[config.mk]
export PLATFORM = ihp-sg13g2
export DESIGN_NAME = mc_cmd_ramp
export DESIGN_NICKNAME = d
export VERILOG_FILES = /design/src/rtl/mc_pkg.sv /design/src/rtl/ramp_step.sv /design/src/rtl/mc_cmd_ramp.sv
export SDC_FILE = /design/constraint.sdc
export NUM_CORES = 1
export LEC_CHECK = 0
export BUFFER_PORTS_ARGS = -buffer_cell sg13g2_buf_4
export CAP_MARGIN = 5
export CORE_UTILIZATION = 25
export CTS_BUF_LIST = sg13g2_buf_16
export CTS_CLUSTER_DIAMETER = 120
export CTS_CLUSTER_SIZE = 6
export DETAILED_ROUTE_END_ITERATION = 16
export HOLD_SLACK_MARGIN = 0.03
export PLACE_DENSITY = 0.51
export SLEW_MARGIN = 20
export SYNTH_ARGS = -nofsm -noshare
export SYNTH_HDL_FRONTEND = slang
export SYNTH_HIERARCHICAL = 1
export SYNTH_SLANG_ARGS = --single-unit
[constraint.sdc]
create_clock -name CLK -period 2.68 [get_ports CLK]
set_input_delay 0.536 -clock CLK [delete_from_list [all_inputs] [get_ports CLK]]
set_output_delay 0.536 -clock CLK [all_outputs]
set_load 0.03 [all_outputs]
[src/rtl/mc_pkg.sv]
// Shared definitions for the motor-command ramp: code width, stop code and FSM state encoding.
package mc_pkg;

  localparam int unsigned CODE_W = 5;

  typedef logic [CODE_W-1:0] code_t;

  localparam code_t MC_NEUTRAL = 5'd16;

  typedef enum logic [1:0] {
    ST_RUN     = 2'd0,
    ST_TIMEOUT = 2'd1,
    ST_ESTOP   = 2'd2
  } state_e;

endpackage

[src/rtl/ramp_step.sv]
// One channel's slew step: move current toward target by at most step, landing exactly on target.
module ramp_step
  import mc_pkg::*;
(
  input  logic [CODE_W-1:0] current,
  input  logic [CODE_W-1:0] target,
  input  logic [CODE_W-1:0] step,
  output logic [CODE_W-1:0] next
);

  logic [CODE_W-1:0] diff;

  always_comb begin
    next = current;
    diff = '0;
    // Both sums stay between current and target, so the 5-bit range can never be left.
    if (target > current) begin
      diff = target - current;
      next = (diff > step) ? current + step : target;
    end else if (target < current) begin
      diff = current - target;
      next = (diff > step) ? current - step : target;
    end
  end

endmodule

[src/rtl/mc_cmd_ramp.sv]
// Frame-paced slew limiter for two motor-controller codes, with command timeout and emergency stop.
module mc_cmd_ramp
  import mc_pkg::*;
#(
  parameter int unsigned FRAME_CYCLES   = 1100000,
  parameter code_t       STEP           = 5'd1,
  parameter code_t       NEUTRAL        = MC_NEUTRAL,
  parameter logic [5:0]  TIMEOUT_FRAMES = 6'd45
) (
  input  logic       CLK,
  input  logic       RST,
  input  logic       cmd_valid,
  output logic       cmd_ready,
  input  logic [4:0] cmd_mc1,
  input  logic [4:0] cmd_mc2,
  input  logic       estop,
  output logic [4:0] MC1,
  output logic [4:0] MC2,
  output logic       frame_tick,
  output logic [1:0] state_o
);

  localparam int unsigned CNT_W = (FRAME_CYCLES > 1) ? $clog2(FRAME_CYCLES) : 1;
  localparam logic [CNT_W-1:0] CNT_LAST = CNT_W'(FRAME_CYCLES - 1);

  logic [CNT_W-1:0] cnt_q, cnt_d;
  logic [5:0]       sil_q, sil_d;
  code_t            tgt1_q, tgt1_d, tgt2_q, tgt2_d;
  code_t            mc1_q, mc1_d, mc2_q, mc2_d;
  state_e           state_q, state_d;
  code_t            step1_next, step2_next;
  logic             tick, accept;

  assign tick       = (cnt_q == CNT_LAST);
  assign cmd_ready  = (state_q != ST_ESTOP);
  assign accept     = cmd_valid && cmd_ready;
  assign frame_tick = tick;
  assign MC1        = mc1_q;
  assign MC2        = mc2_q;
  assign state_o    = state_q;

  ramp_step u_step1 (.current(mc1_q), .target(tgt1_q), .step(STEP), .next(step1_next));
  ramp_step u_step2 (.current(mc2_q), .target(tgt2_q), .step(STEP), .next(step2_next));

  always_comb begin
    cnt_d   = tick ? '0 : cnt_q + 1'b1;
    sil_d   = sil_q;
    tgt1_d  = tgt1_q;
    tgt2_d  = tgt2_q;
    mc1_d   = mc1_q;
    mc2_d   = mc2_q;
    state_d = state_q;

    if (tick && (sil_q < TIMEOUT_FRAMES)) sil_d = sil_q + 1'b1;
    if (accept) begin
      sil_d  = '0;
      tgt1_d = cmd_mc1;
      tgt2_d = cmd_mc2;
    end

    // Step uses the registered target, so a command landing on a tick takes effect one frame later.
    if (tick && (state_q != ST_ESTOP)) begin
      mc1_d = step1_next;
      mc2_d = step2_next;
    end

    case (state_q)
      ST_RUN: begin
        if (sil_d == TIMEOUT_FRAMES) begin
          state_d = ST_TIMEOUT;
          tgt1_d  = NEUTRAL;
          tgt2_d  = NEUTRAL;
        end
      end
      ST_TIMEOUT: begin
        if (accept) state_d = ST_RUN;
      end
      ST_ESTOP: begin
        mc1_d  = NEUTRAL;
        mc2_d  = NEUTRAL;
        tgt1_d = NEUTRAL;
        tgt2_d = NEUTRAL;
        if (!estop) begin
          state_d = ST_TIMEOUT;
          sil_d   = '0;
        end
      end
      default: state_d = ST_TIMEOUT;
    endcase

    if (estop) begin
      state_d = ST_ESTOP;
      mc1_d   = NEUTRAL;
      mc2_d   = NEUTRAL;
      tgt1_d  = NEUTRAL;
      tgt2_d  = NEUTRAL;
    end
  end

  always_ff @(posedge CLK or posedge RST) begin
    if (RST) begin
      cnt_q   <= '0;
      sil_q   <= '0;
      tgt1_q  <= NEUTRAL;
      tgt2_q  <= NEUTRAL;
      mc1_q   <= NEUTRAL;
      mc2_q   <= NEUTRAL;
      state_q <= ST_TIMEOUT;
    end else begin
      cnt_q   <= cnt_d;
      sil_q   <= sil_d;
      tgt1_q  <= tgt1_d;
      tgt2_q  <= tgt2_d;
      mc1_q   <= mc1_d;
      mc2_q   <= mc2_d;
      state_q <= state_d;
    end
  end

endmodule

==> impl_metrics.ini, run 1 <==
[setup_path]
critical-path-max-stage-delay_ns = 0.25
cp.buffers_inverters = 2
cp_top_family = compound AO/OA/AOI/OAI gates
cp_cell_sequence = buf_1, inv_1, o21ai_1, a21oi_1, xnor2_1, or2_1, a221oi_1, nor2_1, mux2_1, a221oi_1, nand2_1, a21oi_1
timing_worst_setup_path_type = register to register
crit_slowest_cell = dfrbpq_1
crit_required_ns = 2.72
cp_data_arrival_time_ns = 2.27
cp-end-kind = register
crit_fanout = 8
crit_path_start_kind = register

[sta]
hold_viol = 0
max_freq_ghz = 0.448
postLayoutSetupSlackWorst_ns = 0.448
maxSlewHeadroom = 0.846
tns_ns = 0
slew_violations = 0
worst_slew_pin_slew_ns = 0.386
skew_ns = 0.00419
finalSetupViolCount = 0
post-route-period-util = 0.833
rsz0062_at_grt = no
fin_crit_ns = 2.23
drv_fanout = 0

[place]
port-buffer-count = 27
dp_hpwl_mm = 11.9
post_dp_cell_area_mm2 = 0.00828
dpl.cell_count = 640
pre_cts_ws_ns = 0.437
gp_congestion = 0.469

[final_layout]
stdcell_count = 656
antenna_cells = 0
fillers = 2047
finish.instance_area_mm2 = 0.00873
nets = 665
area_growth_pct = 14.1
layout_commonest_cell = nand2_1
layout-drive-gt1-share = 0.0915
utilization = 0.294
mostFrequentLayoutCells = 68 x nand2_1, 49 x dfrbpq_1, 48 x nor2_1

[routing]
wl_mm = 14.8
wl_metal2_mm = 8.04
wl_per_cell_um = 22.6
vias = 3920
viasPerCell = 5.98
ant_nets = 0
first_pass_iters = 4
drcViolationCount = 0
wl_metal4_um = 379
drtIter0Drc = 207
route.metal3.wl_mm = 6.41

[floorplan]
tap-cell-count = 0
die_h_um = 210
rows = 45
start_util = 0.258
dieArea_mm2 = 0.0440
coreArea_mm2 = 0.0296
io_pins = 28
die_w_um = 210

[synth]
synth_cells = 562
synth_comb_area_leader = simple AND/OR/NAND/NOR gates
avgSynthCellArea_um2 = 13.6
syn_area_mm2 = 0.00764
synthSimpleGateAreaFrac = 0.300
synth_compound_area_frac = 0.182
ys_warn_count = 5
synth-xor-area-share = 0.106
ys_ff_latch = 49
synthMuxAreaShare = 0.0285
synthFlopType = dfrbpq_1
synth_cell_types = 39
ys_seq_area_frac = 0.314

[clock_tree]
cts-root-buf = buf_16
cts.repair.resized = 0
post-cts-setup-buffer-count = 0
clockBufferDepth = 2
cts_hold_buf = 0
clock_sinks = 49
numCtsBuffers = 9
clk_latency_ns = 0.16
cts_tree = done
clkTransAtPathRegs_ns = 0.02
h-tree-depth = 3

[status]
outcome = finished, final reports clean

[power_and_ir_drop]
power.internal_mw = 1.58
clkPwrFrac = 0.371
netSwitchingFraction = 0.186
power_frac_comb = 0.112
cellLeakagePower_nw = 1340
ir_worst_vdd_uv = 2060
p_switching_mw = 0.361
seqPwrFrac = 0.517
p_per_area_mw_per_mm2 = 223

[hold_path]
holdCritPathClass = register to register

[global_route]
antenna_found_initial = 0
grt_max_degree = 11
grt_pass1_vias = 3921
globalRouteOverflowTotal = 0
grt_first_pass_wirelength_mm = 24.2
grt_use_total = 0.0454

[job]
maxCapViolations = 0
## sequential cells by signal, indices dropped and copies added (netlist names)
signal	cells
MC1	5
tgt2_q	5
state_o	2
cnt_q	21
sil_q	6
MC2	5
tgt1_q	5
## layer usage
layer	GRT usage	share of wire
Metal5	0	0
Metal4	0	0.026
Metal3	0.0713	0.43
Metal2	0.115	0.54
## worst paths after layout
kind,end,slack (ns),startpoint,cells after the start
worst max-delay path,MC1[1],0.45,MC1[1],12
worst min-delay path,cnt_q[3],0.28,cnt_q[3],1
worst max register to register,MC1[1],0.45,MC1[1],12
worst min register to register,cnt_q[3],0.28,cnt_q[3],1
max in group asynchronous,sil_q[5],1.46,RST,4
min in group asynchronous,cnt_q[9],0.71,RST,2
## through the flow
stage,power [mW],hold WS [ns]
5_1_grt,2.02,0.302
3_5_place_dp,1.23,0.274
2_1_floorplan,1.18,0.259
3_3_place_gp,1.23,0.271
4_1_cts,1.96,0.281
6_report,1.95,0.277
## synthesized netlist by cell type, types with 5 or more instances
master | count | area share
nor4_1 | 6 | 0.0085
and2_1 | 19 | 0.023
o21ai_1 | 31 | 0.037
buf_2 | 7 | 0.0083
nand2b_1 | 16 | 0.019
or2_1 | 7 | 0.0083
nor2_1 | 48 | 0.046
nor2b_1 | 17 | 0.020
a21oi_1 | 42 | 0.050
and3_1 | 6 | 0.010
nor3_1 | 16 | 0.019
dfrbpq_1 | 49 | 0.31
buf_4 | 7 | 0.013
inv_1 | 35 | 0.025
a21oi_2 | 8 | 0.015
a22oi_1 | 6 | 0.0085
mux2_1 | 12 | 0.028
a221oi_1 | 29 | 0.055
nand2_1 | 68 | 0.065
nand4_1 | 8 | 0.011
xnor2_1 | 39 | 0.074
buf_1 | 7 | 0.0066
a21o_1 | 10 | 0.017
xor2_1 | 17 | 0.032
nand3b_1 | 5 | 0.0083
nand3_1 | 18 | 0.021
## cell families after synthesis
family                    after synthesis
muxes                                  12
xor gates and xnor gates               56
DFF                                    49
other                                   2
and+or+nand+nor                       256
buffers and inverters                  61
AOI/OAI and AO/OA                     126
## power by group through the flow
stage / combinational, mW / sequential, mW / clock, mW
2_1_floorplan: 0.171 / 1.01 / 0
3_3_place_gp: 0.213 / 1.01 / 0
3_5_place_dp: 0.214 / 1.01 / 0
4_1_cts: 0.215 / 1.01 / 0.738
5_1_grt: 0.243 / 1.01 / 0.770
6_report: 0.217 / 1.01 / 0.722
## cell type report
class / count / area (µm²) / area share
multi-input cells: 450 / 4720 / 0.541
flip-flops and latches: 49 / 2400 / 0.275
repair buffers: 55 / 597 / 0.0684
clock buffers: 9 / 408 / 0.0468
tie cells: 50 / 363 / 0.0416
inverters: 36 / 201 / 0.0231
clock inverters: 7 / 38.1 / 0.00437
(Power assumes the default switching activity.)
==> run 2: changes to the inputs <==
Settings changed: PLACE_DENSITY 0.51 to 0.52.
Clock period 2.68 ns to 2 ns, I/O delays scaled along.
==> run 2 against run 1 <==
- clock power grew 33%
- combinational power up 44%
- routed wire length up 0.46%
- cell area up 4.9%
- die area is the same
- via count rose by 2.3%
- total power increased by 35%
- largest power group unchanged
- first-iteration DRC count decreased by 29%
- non-clock buffer count rose by 42
- register-to-register slack worse by 0.34 ns
==> impl_metrics.ini, run 2 (synthesis gave the netlist of run 1 again) <==
[final_layout]
area_growth_pct = 19.7
layout-drive-gt1-share = 0.120
mostFrequentLayoutCells = 68 x nand2_1, 56 x buf_1, 48 x nor2_1
layout_commonest_cell = nand2_1
fillers = 2041
nets = 707
reg_top3 = cnt_q x21, sil_q x6
largest-register = cnt_q
largest_register_ffs = 21
antenna_cells = 0

[routing]
drtIter0Drc = 148
first_pass_iters = 4
viasPerCell = 5.74
wl_metal2_mm = 8.05
wl_metal4_um = 300
vias = 4010
drcViolationCount = 0
ant_nets = 0
top_layer = Metal4
wl_per_cell_um = 21.3
route.metal3.wl_mm = 6.55
wl_mm = 14.9

[floorplan]
die_w_um = 210
start_util = 0.258
die_h_um = 210
tap-cell-count = 0
coreArea_mm2 = 0.0296
dieArea_mm2 = 0.0440
rows = 45
io_pins = 28

[clock_tree]
clkTransAtPathRegs_ns = 0.02
h-tree-depth = 3
numCtsBuffers = 9
clockBufferDepth = 2
cts-root-buf = buf_16
cts_tree = done
clk_latency_ns = 0.16
clock_sinks = 49

[sta]
finalSetupViolCount = 0
rsz0062_at_grt = yes
drv_fanout = 0
maxSlewHeadroom = 0.867
skew_ns = 0.00383
post-route-period-util = 0.947
hold_slack_ns = 0.276
slew_violations = 0
postLayoutSetupSlackWorst_ns = 0.106
hold_viol = 0
worst_slew_pin_slew_ns = 0.333
max_freq_ghz = 0.528
fin_crit_ns = 1.89

[power_and_ir_drop]
total_power_mw = 2.62
cellLeakagePower_nw = 1310
p_per_area_mw_per_mm2 = 286
ir_worst_vdd_uv = 3570

[hold_path]
holdCritPathClass = register to register
min_from = cnt_q[3]

[place]
port-buffer-count = 27
pre_cts_ws_ns = 0.0557
dp_hpwl_mm = 11.9
gp_congestion = 0.466

[setup_path]
crit_path_start = tgt2_q[0]
crit_path_start_kind = register
cp-end-kind = register
rr_startpoint = tgt2_q[0]
crit_fanout = 7
cp_data_arrival_time_ns = 1.92
timing_worst_setup_path_type = register to register
crit_required_ns = 2.03

[global_route]
globalRouteOverflowTotal = 0
antenna_found_initial = 0
grt_first_pass_wirelength_mm = 24.6
grt_pass1_vias = 4108
grt_use_total = 0.0460
grt_max_degree = 11

[status]
outcome = finished, final reports clean

[job]
maxCapViolations = 0
[run 2: changes by cell type in the layout (fill, tap and decap cells not counted)]
cell / delta
buf_2: +7
nor2b_2: +1
nand2b_2: +1
inv_1: -1
dfrbpq_1: -6
buf_1: +29
buf_8: +3
dfrbpq_2: +6
nor3_1: -2
nand2b_1: -1
buf_4: +3
nor3_2: +2
nor2b_1: -1
inv_2: +1
[run 2: metrics by stage]
stage	TNS (ns)	util	instance area [µm²]	instances
detailed placement	0	0.286	8490	667
global placement	0	0.286	8490	667
CTS	0	0.302	8940	683
global route	-0.0153	0.309	9150	698
floorplan	0	-	7990	610
finish	0	0.309	9150	698
[run 2: path summary, 6_finish.rpt]
path,end,slack [ns],cells after the start
setup / recovery,MC2[1],0.11,13
hold / removal,cnt_q[3],0.28,1
setup reg to reg,MC2[1],0.11,13
hold reg to reg,cnt_q[3],0.28,1
max in group asynchronous,state_o[0],0.97,4
min in group asynchronous,sil_q[1],0.59,2
[run 2: per-layer routing]
layer,track usage,up-vias
Metal3,0.0741,51
Metal1,-,2208
Metal2,0.114,1751
Metal4,0,0
Metal5,0,-
[run 2: area by class of cell]
| type | instances | area (µm²) | area share |
|---|---|---|---|
| clock buffer | 9 | 408 | 0.0446 |
| clock inverter | 7 | 38.1 | 0.00416 |
| inverter | 36 | 203 | 0.0222 |
| multi-input combinational | 450 | 4740 | 0.518 |
| sequential | 49 | 2410 | 0.264 |
| tie | 50 | 363 | 0.0397 |
| timing repair buffer | 97 | 985 | 0.108 |
[run 2: timing repair]
action,CTS,global route
endpoints found under the setup margin,0,10
hold buffers,0,0
setup buffers,0,15
endpoints found under the hold margin,0,0
gates resized for setup,0,19
[run 2: power by group]
part	switching, mW	internal, mW	total (mW)
Clock	0.293	0.664	0.958
Sequential	0.00856	1.34	1.35
Combinational	0.179	0.134	0.312
[run 2: critical path, stage by stage (launching register included)]
cell      delay (ns)
dfrbpq_2        0.21
nor2b_2         0.10
buf_1           0.11
o21ai_1         0.18
a21oi_1         0.14
xnor2_1         0.13
or2_1           0.12
a221oi_1        0.17
nor2_1          0.06
buf_2           0.11
mux2_1          0.13
a221oi_1        0.15
nand2_1         0.08
a21oi_1         0.08
